$ cat config.mk
export PLATFORM = asap7
export DESIGN_NAME = tcdm_rsp_packer
export DESIGN_NICKNAME = d
export VERILOG_FILES = /design/src/rtl/tcdm_rsp_packer.sv
export SDC_FILE = /design/constraint.sdc
export NUM_CORES = 1
export LEC_CHECK = 0
export ABC_CLOCK_PERIOD_IN_PS = 300
export BUFFER_PORTS_ARGS = -buffer_cell BUFx2_ASAP7_75t_R
export CAP_MARGIN = 25
export CORE_MARGIN = 2.5
export CORE_UTILIZATION = 30
export CORNER = TC
export CTS_CLUSTER_SIZE = 40
export DETAILED_ROUTE_END_ITERATION = 6
export HOLD_SLACK_MARGIN = 12.0
export PLACE_DENSITY = 0.53
export SYNTH_ARGS = -nofsm -noshare
export SYNTH_HDL_FRONTEND = slang
export SYNTH_SLANG_ARGS = --single-unit
$ cat constraint.sdc
# times in ps, capacitances in fF
create_clock -name clk_i -period 300 [get_ports clk_i]
set_clock_uncertainty 15 [all_clocks]
set_input_delay 45 -clock clk_i [delete_from_list [all_inputs] [get_ports clk_i]]
set_output_delay 45 -clock clk_i [all_outputs]
set_load 0.5 [all_outputs]
$ cat src/rtl/tcdm_rsp_packer.sv
// tcdm_rsp_packer: gathers per-lane TCDM read responses into per-lane FIFOs
// and releases one packed word (lane 0 in the LSBs) when every lane has data.
// Lane credit (lane_ready_o) accounts for buffered plus inflight requests.
// Optional macro TCDM_RSP_PACKER_ERR_CHECK_EN builds the sticky protocol-error
// detector; without it error_o is tied to 0.
module tcdm_rsp_packer #(
  parameter int unsigned NarrowDataWidth = 64,
  parameter int unsigned NumLanes        = 4,
  parameter int unsigned FifoDepth       = 4
) (
  input  logic                                clk_i,
  input  logic                                rst_ni,
  input  logic                                clear_i,
  input  logic [NumLanes-1:0]                 req_fire_i,
  output logic [NumLanes-1:0]                 lane_ready_o,
  input  logic [NumLanes-1:0]                 rsp_valid_i,
  input  logic [NumLanes*NarrowDataWidth-1:0] rsp_data_i,
  output logic                                out_valid_o,
  input  logic                                out_ready_i,
  output logic [NumLanes*NarrowDataWidth-1:0] out_data_o,
  output logic                                error_o
);

  localparam int unsigned AW = $clog2(FifoDepth);
  localparam int unsigned CW = $clog2(FifoDepth + 1);
  localparam logic [CW-1:0] DEPTH   = CW'(FifoDepth);
  localparam logic [CW:0]   DEPTH_W = (CW+1)'(FifoDepth);

  logic [NarrowDataWidth-1:0] mem_q  [NumLanes][FifoDepth];
  logic [AW-1:0]              wptr_q [NumLanes];
  logic [AW-1:0]              rptr_q [NumLanes];
  logic [CW-1:0]              occ_q  [NumLanes];
  logic [CW-1:0]              inf_q  [NumLanes];

  logic [NumLanes-1:0] lane_nonempty;
  logic [NumLanes-1:0] push_ok;
  logic                pop;

  // Output valid, pop, accepted pushes, lane credit and head-of-line data.
  always_comb begin
    lane_nonempty = '0;
    lane_ready_o  = '0;
    push_ok       = '0;
    out_data_o    = '0;
    for (int unsigned l = 0; l < NumLanes; l++) begin
      lane_nonempty[l] = (occ_q[l] != '0);
      lane_ready_o[l]  = ({1'b0, occ_q[l]} + {1'b0, inf_q[l]}) < DEPTH_W;
    end
    out_valid_o = &lane_nonempty;
    pop         = out_valid_o & out_ready_i;
    for (int unsigned l = 0; l < NumLanes; l++) begin
      // A full lane still accepts a push when it pops in the same cycle.
      push_ok[l] = rsp_valid_i[l] & ((occ_q[l] != DEPTH) | pop);
      if (out_valid_o) begin
        out_data_o[l*NarrowDataWidth +: NarrowDataWidth] = mem_q[l][rptr_q[l]];
      end
    end
  end

  // FIFO storage; no reset needed since reads are gated by occupancy.
  always_ff @(posedge clk_i) begin
    for (int unsigned l = 0; l < NumLanes; l++) begin
      if (!clear_i && push_ok[l]) begin
        mem_q[l][wptr_q[l]] <= rsp_data_i[l*NarrowDataWidth +: NarrowDataWidth];
      end
    end
  end

  // Pointers, occupancy and inflight counters per lane.
  always_ff @(posedge clk_i or negedge rst_ni) begin
    if (!rst_ni) begin
      for (int unsigned l = 0; l < NumLanes; l++) begin
        wptr_q[l] <= '0;
        rptr_q[l] <= '0;
        occ_q[l]  <= '0;
        inf_q[l]  <= '0;
      end
    end else if (clear_i) begin
      for (int unsigned l = 0; l < NumLanes; l++) begin
        wptr_q[l] <= '0;
        rptr_q[l] <= '0;
        occ_q[l]  <= '0;
        inf_q[l]  <= '0;
      end
    end else begin
      for (int unsigned l = 0; l < NumLanes; l++) begin
        if (push_ok[l]) wptr_q[l] <= wptr_q[l] + AW'(1);
        if (pop)        rptr_q[l] <= rptr_q[l] + AW'(1);
        case ({push_ok[l], pop})
          2'b10:   occ_q[l] <= occ_q[l] + CW'(1);
          2'b01:   occ_q[l] <= occ_q[l] - CW'(1);
          default: occ_q[l] <= occ_q[l];
        endcase
        case ({req_fire_i[l], rsp_valid_i[l]})
          2'b10:   if (inf_q[l] != DEPTH) inf_q[l] <= inf_q[l] + CW'(1);
          2'b01:   if (inf_q[l] != '0)    inf_q[l] <= inf_q[l] - CW'(1);
          default: inf_q[l] <= inf_q[l];
        endcase
      end
    end
  end

`ifdef TCDM_RSP_PACKER_ERR_CHECK_EN
  logic [NumLanes-1:0] err_event;
  logic                err_q;

  // Per-lane protocol errors: dropped push, inflight saturation or underflow.
  always_comb begin
    err_event = '0;
    for (int unsigned l = 0; l < NumLanes; l++) begin
      err_event[l] = (rsp_valid_i[l] & ~push_ok[l])
                   | (req_fire_i[l] & ~rsp_valid_i[l] & (inf_q[l] == DEPTH))
                   | (rsp_valid_i[l] & ~req_fire_i[l] & (inf_q[l] == '0));
    end
  end

  // Sticky error flag, cleared only by clear_i or reset.
  always_ff @(posedge clk_i or negedge rst_ni) begin
    if (!rst_ni) begin
      err_q <= 1'b0;
    end else if (clear_i) begin
      err_q <= 1'b0;
    end else if (|err_event) begin
      err_q <= 1'b1;
    end
  end

  assign error_o = err_q;
`else
  assign error_o = 1'b0;
`endif

endmodule

==> results of run 1 <==
-- cell usage after synthesis, types with 2 or more instances --
| master | count |
|---|---|
| MAJx2_ASAP7_75t_R | 4 |
| NAND3x1_ASAP7_75t_R | 4 |
| AND2x2_ASAP7_75t_R | 5 |
| BUFx3_ASAP7_75t_R | 67 |
| AND3x1_ASAP7_75t_R | 12 |
| OR2x2_ASAP7_75t_R | 13 |
| NOR2x1_ASAP7_75t_R | 16 |
| OAI21x1_ASAP7_75t_R | 24 |
| OR4x1_ASAP7_75t_R | 19 |
| AOI21x1_ASAP7_75t_R | 4 |
| OA21x2_ASAP7_75t_R | 525 |
| INVx1_ASAP7_75t_R | 1064 |
| BUFx2_ASAP7_75t_R | 573 |
| BUFx6f_ASAP7_75t_R | 29 |
| AND5x1_ASAP7_75t_R | 16 |
| DFFHQNx1_ASAP7_75t_R | 1024 |
| NAND2x1_ASAP7_75t_R | 528 |
| DFFASRHQNx1_ASAP7_75t_R | 40 |
| AO33x2_ASAP7_75t_R | 2 |
| XNOR2x2_ASAP7_75t_R | 6 |
| OR5x1_ASAP7_75t_R | 4 |
| OA31x2_ASAP7_75t_R | 4 |
| BUFx4f_ASAP7_75t_R | 6 |
| XOR2x2_ASAP7_75t_R | 6 |
| AO211x2_ASAP7_75t_R | 256 |
| OR3x1_ASAP7_75t_R | 29 |
| OA211x2_ASAP7_75t_R | 1303 |
| AND4x1_ASAP7_75t_R | 32 |
| AO21x1_ASAP7_75t_R | 778 |
-- area by class of cell --
| class | count | share of cell area [%] |
|---|---|---|
| Tie cell | 41 | 0.179 |
| Sequential cell | 1064 | 31.4 |
| Clock inverter | 22 | 0.255 |
| Timing Repair Buffer | 2031 | 18.0 |
| Multi-Input combinational cell | 3592 | 40.4 |
| Tap cell | 578 | 1.69 |
| Clock buffer | 101 | 3.42 |
| Inverter | 1065 | 4.67 |
-- worst min-delay path by stage --
stage	slack, ps	cells after the start	to
final	36	7	mem_q[3][8]$_DFFE_PP_
after global routing	25	7	mem_q[3][8]$_DFFE_PP_
after CTS	12	7	mem_q[3][61]$_DFFE_PP_
after detailed placement	48	2	mem_q[3][133]$_DFFE_PP_
after global placement	48	2	mem_q[2][141]$_DFFE_PP_
after floorplan	9	0	inf_q[0]$_DFFE_PN0P_
-- flip-flops by register name (all words and copies together) (netlist names) --
| name | count |
|---|---|
| wptr_q | 8 |
| mem_q | 1024 |
| rptr_q | 8 |
| inf_q | 12 |
| occ_q | 12 |
-- cells by family after synthesis --
group | Yosys count
xor gates and xnor gates | 12
other | 2
DFF | 1064
and+or+nand+nor | 679
buffers and inverters | 1740
AOI/OAI and AO/OA | 2896
adders and majority gates | 5
-- stage by stage --
step	setup WS, ps	instances	setup TNS, ps	power, mW	cell area, um2
finish	-128	8494	-78079	14.6	1000
floorplan	-26.7	6437	-10822	9.68	824
global placement	-31.4	7233	-19167	10.1	871
detailed placement	-33.1	7233	-20472	10.1	871
global route	-147	8494	-92753	15.0	1000
CTS	-148	8480	-78391	14.6	992
-- power by group --
| group | switching (mW) | total, mW | leakage, nW | internal [mW] |
|---|---|---|---|---|
| sequential | 0.632 | 7.01 | 240 | 6.38 |
| combinational | 1.46 | 3.34 | 734 | 1.88 |
| clock | 1.69 | 4.26 | 57.7 | 2.57 |
-- worst register-to-register path, stage by stage (launching register included) --
cell,delay (ps)
DFFASRHQNx1_ASAP7_75t_R,60
AO33x2_ASAP7_75t_R,52
BUFx3_ASAP7_75t_R,25
OR3x1_ASAP7_75t_R,43
BUFx3_ASAP7_75t_R,34
BUFx24_ASAP7_75t_R,36
AO211x2_ASAP7_75t_R,110
OA21x2_ASAP7_75t_R,18
-- what timing repair did --
item                                    4_1_cts  5_1_grt
hold endpoints to repair                   1102        0
cloned                                        3        7
gates resized for setup                      75      135
hold buffers                               1117        0
pin swaps                                     2       25
endpoints found under the setup margin     1290     1308
setup buffers                                 4        7
-- metal layers --
metal	part of all wire, %	vias up	GRT usage [%]
M2	38	37500	19.8
M5	2.9	6	1.70
M4	10	536	2.64
M6	0	0	0
M1	-	25100	-
M7	0	-	0
M3	48	3974	17.8
==> metrics.md, run 1 <==
| Metric | Value |
|---|---|
| Smallest hold slack | `roughly 36 ps` |
| RePlAce Congestion | `0.558` |
| Fill cell instance count of the final layout | `12500` |
| Register cell area after layout | `314 um2` |
| P_leak | `1030 nW` |
| Row Count | `around 190` |
| Total routed wirelength | `between 20000 and 25000 um` |
| Dominant cells by area after synthesis | `DFFHQNx1_ASAP7_75t_R, OA211x2_ASAP7_75t_R, AO21x1_ASAP7_75t_R` |
| M2 Routed Length | `9550 um` |
| Leading cell type in the layout, fill and taps excluded | `BUFx2_ASAP7_75t_R` |
| Area of the multi-input gates | `404 um2` |
| Destination of the critical timing path | `out_data_o[201]` |
| Remaining DRCs | `0` |
| Fraction of the mapped netlist area in adder cells | `less than 1%` |
| M4 wire len | `~2600 um` |
| Area growth syn-to-layout | `22.7%` |
| CTS tree | `done` |
| Final number of setup-violating endpoints | `about 1300` |
| Kind of cell with the highest combined delay on the critical path | `buffers and inverters` |
| Fraction of registers with async set or reset after synthesis | `3.76%` |
| Num Clock Sinks | `1064` |
| Crit path setup slack, layout | `-128 ps` |
| Register bit total from synthesis | `around 1100` |
| Worst path max stage delay | `~61 ps` |
| Mapped Area | `815 um2` |
| Result of the run | `finished with violations` |
| Fraction of the core area covered by cells at the end of the flow | `37.0%` |
| Clock root buffer master | `BUFx16f_ASAP7_75t_R` |
| Core Box Area | `~2700 um2` |
| Crit-path max FO | `38` |
| Maximum ir drop on the vdd rail | `0.00617 V` |
| Sequential area share after synthesis | `between 30 and 40%` |
| Type of the tightest min-delay check | `in -> reg` |
| Setup repair after global routing missed its margin | `yes` |
| I/O pin count | `530` |
| Vertical extent of the die | `57.1 um` |
| Count of buffering cells on the critical path with inverters included | `4` |
| Clock latency reported for the late side of the worst-skew pair | `between 100 and 150 ps` |
| Setup slack of the worst register-to-register path | `-104 ps` |
| Die Area | `around 3300 um2` |
| Critical-path cell list | `BUFx6f -> BUFx6f -> BUFx12f -> NAND2x2 -> OA211x2 -> OA21x2 -> BUFx2` |
| Most used flip-flop cell after synthesis | `DFFHQNx1_ASAP7_75t_R` |
| Endpoint kind of the worst setup timing path | `output port` |
| Layout net count | `around 8100` |
| Violations in the final reports | `negative setup slack` |
| Per-instance average area after synthesis | `between 0.1 and 0.15 um2` |
| CTS max path bufs | `3` |
| Cell occurring most often along the worst timing path | `BUFx6f_ASAP7_75t_R` |
| First-pass GRT wire length | `35900 um` |
| Yosys cell types | `34` |
| Number of warnings printed during yosys synthesis | `1` |
| Start point of the worst hold path | `rsp_data_i[200]` |
| Post-route minimum period | `between 400 and 500 ps` |
| Number of max-slew violations in the final report | `0` |
| Compound-gate portion of the synthesized area | `about 41%` |
| Power per unit of standard cell area | `14600 nW/um2` |
| Via count of the first global-routing pass | `between 50000 and 60000` |
| Worst max-slew margin expressed relative to the limit | `between 30% and 40%` |
| Arr. time, crit path | `approximately 370 ps` |
| Via count | `between 60000 and 70000` |
| Final clock period utilization by the worst path | `143%` |
| Diodes inserted | `0` |
| Wirelength per Cell | `2.92 um` |
| Measured slew at the worst slew-check pin | `213 ps` |
| Dominant combinational cell family by area after synthesis | `compound AO/OA/AOI/OAI gates` |
| Critical R2R Launch | `occ_q[2]$_DFFE_PN0P_` |
| Drt first-iter violations | `roughly 1600` |
| Overall global routing resource usage | `around 8.7%` |
| Area share of xor/xnor cells in the synthesized design | `less than 1%` |
| Synth area leader | `DFFHQNx1_ASAP7_75t_R` |
| Floorplan die width | `57.1 um` |
| Critical path startpoint | `rptr_q[0]$_DFFE_PN0P_` |
| Detailed placer's ending HPWL | `~16000 um` |
| Synth top area share | `between 30% and 40%` |
| Most used cells in the layout excluding fill and tap cells | `BUFx2_ASAP7_75t_R, OA211x2_ASAP7_75t_R, INVx1_ASAP7_75t_R` |
| Post-synthesis simple-gate area fraction | `around 7.5%` |
| Pin count of the biggest net entering global routing | `between 90 and 100` |
| Worst path depth | `7` |
| Number of vias per cell after detailed routing | `between 7 and 8` |
| Detailed Routing Iterations Pass 1 | `4` |
| H-Tree Level Count | `3` |
| TritonCTS Buffers | `between 60 and 70` |
| Cell count after synthesis | `about 6400` |
| Number of routed nets with antenna violations | `0` |
| Depth of the most critical reg-to-reg path | `7` |
| Critical R2R Capture | `mem_q[0][54]$_DFFE_PP_` |
| Leftover overflow at the end of global routing | `0` |
| Count of buffers from port buffering | `about 530` |
| Worst setup SP type | `flip-flop` |
| Routed length on M3 | `between 10000 and 15000 um` |
| Fraction of layout instances using a drive strength above 1 | `between 50% and 60%` |
| Clock-pin slew of the registers on the worst-case setup and hold paths | `between 15 and 20 ps` |
| Hold Vio Cnt, Final | `0` |
| Worst Path Class, Setup | `reg -> out` |
| Required @ worst endpoint | `between 200 and 250 ps` |
| Effective utilization at floorplan | `a little under a third` |
| CP max stage cell | `DFFASRHQNx1_ASAP7_75t_R` |
| Max Clock Freq | `approximately 2.3 GHz` |
| MaxCap Viol Count | `0` |
(Power assumes the default switching activity.)
==> run 2: changes to the inputs <==
--- a/config.mk
+++ b/config.mk
@@ -8,6 +8,7 @@
 export ABC_CLOCK_PERIOD_IN_PS = 300
 export BUFFER_PORTS_ARGS = -buffer_cell BUFx2_ASAP7_75t_R
 export CAP_MARGIN = 25
+export CORE_ASPECT_RATIO = 0.9
 export CORE_MARGIN = 2.5
 export CORE_UTILIZATION = 30
 export CORNER = TC
@@ -15,6 +16,7 @@
 export DETAILED_ROUTE_END_ITERATION = 6
 export HOLD_SLACK_MARGIN = 12.0
 export PLACE_DENSITY = 0.53
+export SETUP_SLACK_MARGIN = 15.0
 export SYNTH_ARGS = -nofsm -noshare
 export SYNTH_HDL_FRONTEND = slang
 export SYNTH_SLANG_ARGS = --single-unit
==> metrics.md, run 2 (synthesized netlist as in run 1, its figures left out) <==
| Metric | Value |
|---|---|
| Result of the run | `finished with violations (unchanged)` |
| Violations in the final reports | `negative setup slack (unchanged)` |
| Max Clock Freq | `2.29 GHz (was 2.33 GHz)` |
| Fraction of layout instances using a drive strength above 1 | `54.9% (was 54.6%)` |
| RePlAce Congestion | `0.564 (was 0.558)` |
| Area growth syn-to-layout | `24.0% (was 22.7%)` |
| Clock root buffer master | `BUFx16f_ASAP7_75t_R (unchanged)` |
| Worst slack at placement | `-45.2 ps (was -33.1 ps)` |
| Number of vias per cell after detailed routing | `7.88 (was 7.90)` |
| H-Tree Level Count | `3 (unchanged)` |
| Maximum ir drop on the vdd rail | `0.00756 V (was 0.00617 V)` |
| Type of the tightest min-delay check | `in -> reg (unchanged)` |
| CTS max path bufs | `3 (unchanged)` |
| Arr. time, crit path | `377 ps (was 368 ps)` |
| Leading cell type in the layout, fill and taps excluded | `BUFx2_ASAP7_75t_R (unchanged)` |
| Remaining DRCs | `0 (unchanged)` |
| Critical-path cell list | `AO33x2 -> NOR2x2 -> BUFx12f -> BUFx3 -> BUFx6f -> BUFx12f -> OA21x2 -> BUFx3 (was BUFx6f -> BUFx6f -> BUFx12f -> NAND2x2 -> OA211x2 -> OA21x2 -> BUFx2)` |
| Effective utilization at floorplan | `30.2% (about the same)` |
| P_leak | `1060 nW (was 1030 nW)` |
| Via count of the first global-routing pass | `60800 (was 59400)` |
| Row Count | `182 (was 192)` |
| Crit path setup slack, layout | `-137 ps (was -128 ps)` |
| Diodes inserted | `0 (unchanged)` |
| Floorplan die width | `59.9 um (was 57.1 um)` |
| Smallest hold slack | `30.2 ps (was 36.3 ps)` |
| Total routed wirelength | `25500 um (was 24800 um)` |
| Drt first-iter violations | `1613 (was 1582)` |
| Area of the multi-input gates | `402 um2 (was 404 um2)` |
| Detailed placer's ending HPWL | `16400 um (was 16100 um)` |
| Fill cell instance count of the final layout | `12500 (about the same)` |
| Overall global routing resource usage | `8.87% (was 8.66%)` |
| MaxCap Viol Count | `0 (unchanged)` |
| Setup TNS | `-81577 ps (was -78079 ps)` |
| Via count | `67800 (was 67100)` |
| Core Box Area | `2700 um2 (about the same)` |
| Crit-path max FO | `8 (was 38)` |
| CP max stage cell | `DFFASRHQNx1_ASAP7_75t_R (unchanged)` |
| Clock-pin slew of the registers on the worst-case setup and hold paths | `18 ps (about the same)` |
| Post-route minimum period | `437 ps (was 428 ps)` |
| Required @ worst endpoint | `240 ps (about the same)` |
| Setup repair after global routing missed its margin | `yes (unchanged)` |
| Die Area | `3260 um2 (about the same)` |
| Num Clock Sinks | `1064 (unchanged)` |
| Number of max-slew violations in the final report | `0 (unchanged)` |
| Flip-flop count of the largest register after layout | `1024 (unchanged)` |
| Final number of setup-violating endpoints | `1305 (was 1306)` |
| Vertical extent of the die | `54.4 um (was 57.1 um)` |
| Layout net count | `8275 (was 8132)` |
| Leftover overflow at the end of global routing | `0 (unchanged)` |
| TritonCTS Buffers | `66 (was 68)` |
| CTS tree | `done (unchanged)` |
| Register cell area after layout | `314 um2 (unchanged)` |
| Number of routed nets with antenna violations | `0 (unchanged)` |
| First-pass GRT wire length | `36600 um (was 35900 um)` |
| Worst Path Class, Setup | `reg -> out (unchanged)` |
| Hold Vio Cnt, Final | `0 (unchanged)` |
| Endpoint kind of the worst setup timing path | `output port (unchanged)` |
| Worst path max stage delay | `63 ps (was 61 ps)` |
| Clock latency reported for the late side of the worst-skew pair | `105 ps (was 100 ps)` |
| Pin count of the biggest net entering global routing | `89 (was 93)` |
| Most used cells in the layout excluding fill and tap cells | `BUFx2_ASAP7_75t_R, OA211x2_ASAP7_75t_R, INVx1_ASAP7_75t_R (unchanged)` |
| Count of buffers from port buffering | `528 (unchanged)` |
| I/O pin count | `530 (unchanged)` |
| Worst setup SP type | `flip-flop (unchanged)` |
| Wirelength per Cell | `2.96 um (was 2.92 um)` |
| Placement-stage cell area | `874 um2 (was 871 um2)` |
| Final clock period utilization by the worst path | `146% (was 143%)` |
| Measured slew at the worst slew-check pin | `112 ps (was 213 ps)` |
| Worst max-slew margin expressed relative to the limit | `65.1% (was 33.6%)` |
| Detailed Routing Iterations Pass 1 | `4 (unchanged)` |
| Final std cell area, no fill | `1010 um2 (was 1000 um2)` |
| Power per unit of standard cell area | `14400 nW/um2 (was 14600 nW/um2)` |
==> run 2: cell types whose count changed in the layout (fill, tap and decap cells not counted), moves of 7 or more <==
cell and delta:
NAND2x2_ASAP7_75t_R -40, NAND2x1_ASAP7_75t_R +40, BUFx2_ASAP7_75t_R -24, BUFx6f_ASAP7_75t_R +44, BUFx10_ASAP7_75t_R -7, BUFx3_ASAP7_75t_R +126
==> run 2: layer usage <==
metal  track usage (%)  share of wire (%)  routed length, um  vias to the layer above
M2                20.5                 39              10100                    38000
M3                18.3                 48              12300                     3948
M5                2.04                3.6                927                        2
M7              0.0169              0.020                  5                        -
M1                   -                  -                  -                    25300
M4                2.09                8.7               2210                      549
M6             0.00186                  0                  0                        2
==> run 2: through the flow <==
step / util [%] / power (mW) / cells
6_report: 37.5 / 14.5 / 8604
5_1_grt: 37.5 / 15.0 / 8604
4_1_cts: 37.2 / 14.6 / 8573
3_5_place_dp: 32.4 / 10.1 / 7264
3_3_place_gp: 32.4 / 10.1 / 7264
2_1_floorplan: - / 9.69 / 6437
==> run 2: critical path: cells and delay by family (launching register included) <==
family                 cells  cell delay (ps)
buffers and inverters      5               97
flip-flops                 1               63
AO/OA/AOI/OAI              2               81
AND/OR/NAND/NOR            1               20
==> run 2: final cells by class <==
class / instances / area share (%)
sequential: 1064 / 31.1
tap: 548 / 1.58
tie: 41 / 0.177
multi-input combinational: 3592 / 39.8
timing repair buffer: 2176 / 19.2
inverter: 1065 / 4.62
clock inverter: 22 / 0.336
clock buffer: 96 / 3.31
==> run 2: worst paths after layout <==
check                                        startpoint                      end  slack [ps]  cells past startpoint
worst max register to register     occ_q[1]$_DFFE_PN0P_  mem_q[1][159]$_DFFE_PP_         -78                      7
worst max-delay path               occ_q[1]$_DFFE_PN0P_           out_data_o[10]        -137                      8
min in group asynchronous                        rst_ni     inf_q[3]$_DFFE_PN0P_          45                      8
worst min-delay path                     rsp_data_i[29]   mem_q[0][29]$_DFFE_PP_          30                      7
max in group asynchronous                        rst_ni    rptr_q[1]$_DFFE_PN0P_         185                      8
worst min register to register  mem_q[0][163]$_DFFE_PP_  mem_q[0][163]$_DFFE_PP_          49                      2
==> run 2: repair_timing <==
action / 4_1_cts / 5_1_grt
setup buffers: 7 / 22
pin swaps: 2 / 6
gates cloned: 13 / 10
resized for setup: 174 / 109
hold buffers: 1171 / 0
endpoints found under the setup margin: 1306 / 1309
hold endpoints to repair: 1104 / 0
==> run 2: where the power goes <==
group / leakage, nW / internal [mW] / switching [mW]
registers: 240 / 6.38 / 0.615
logic: 760 / 1.88 / 1.46
clock network: 56.8 / 2.53 / 1.68
total: 1060 / 10.8 / 3.75
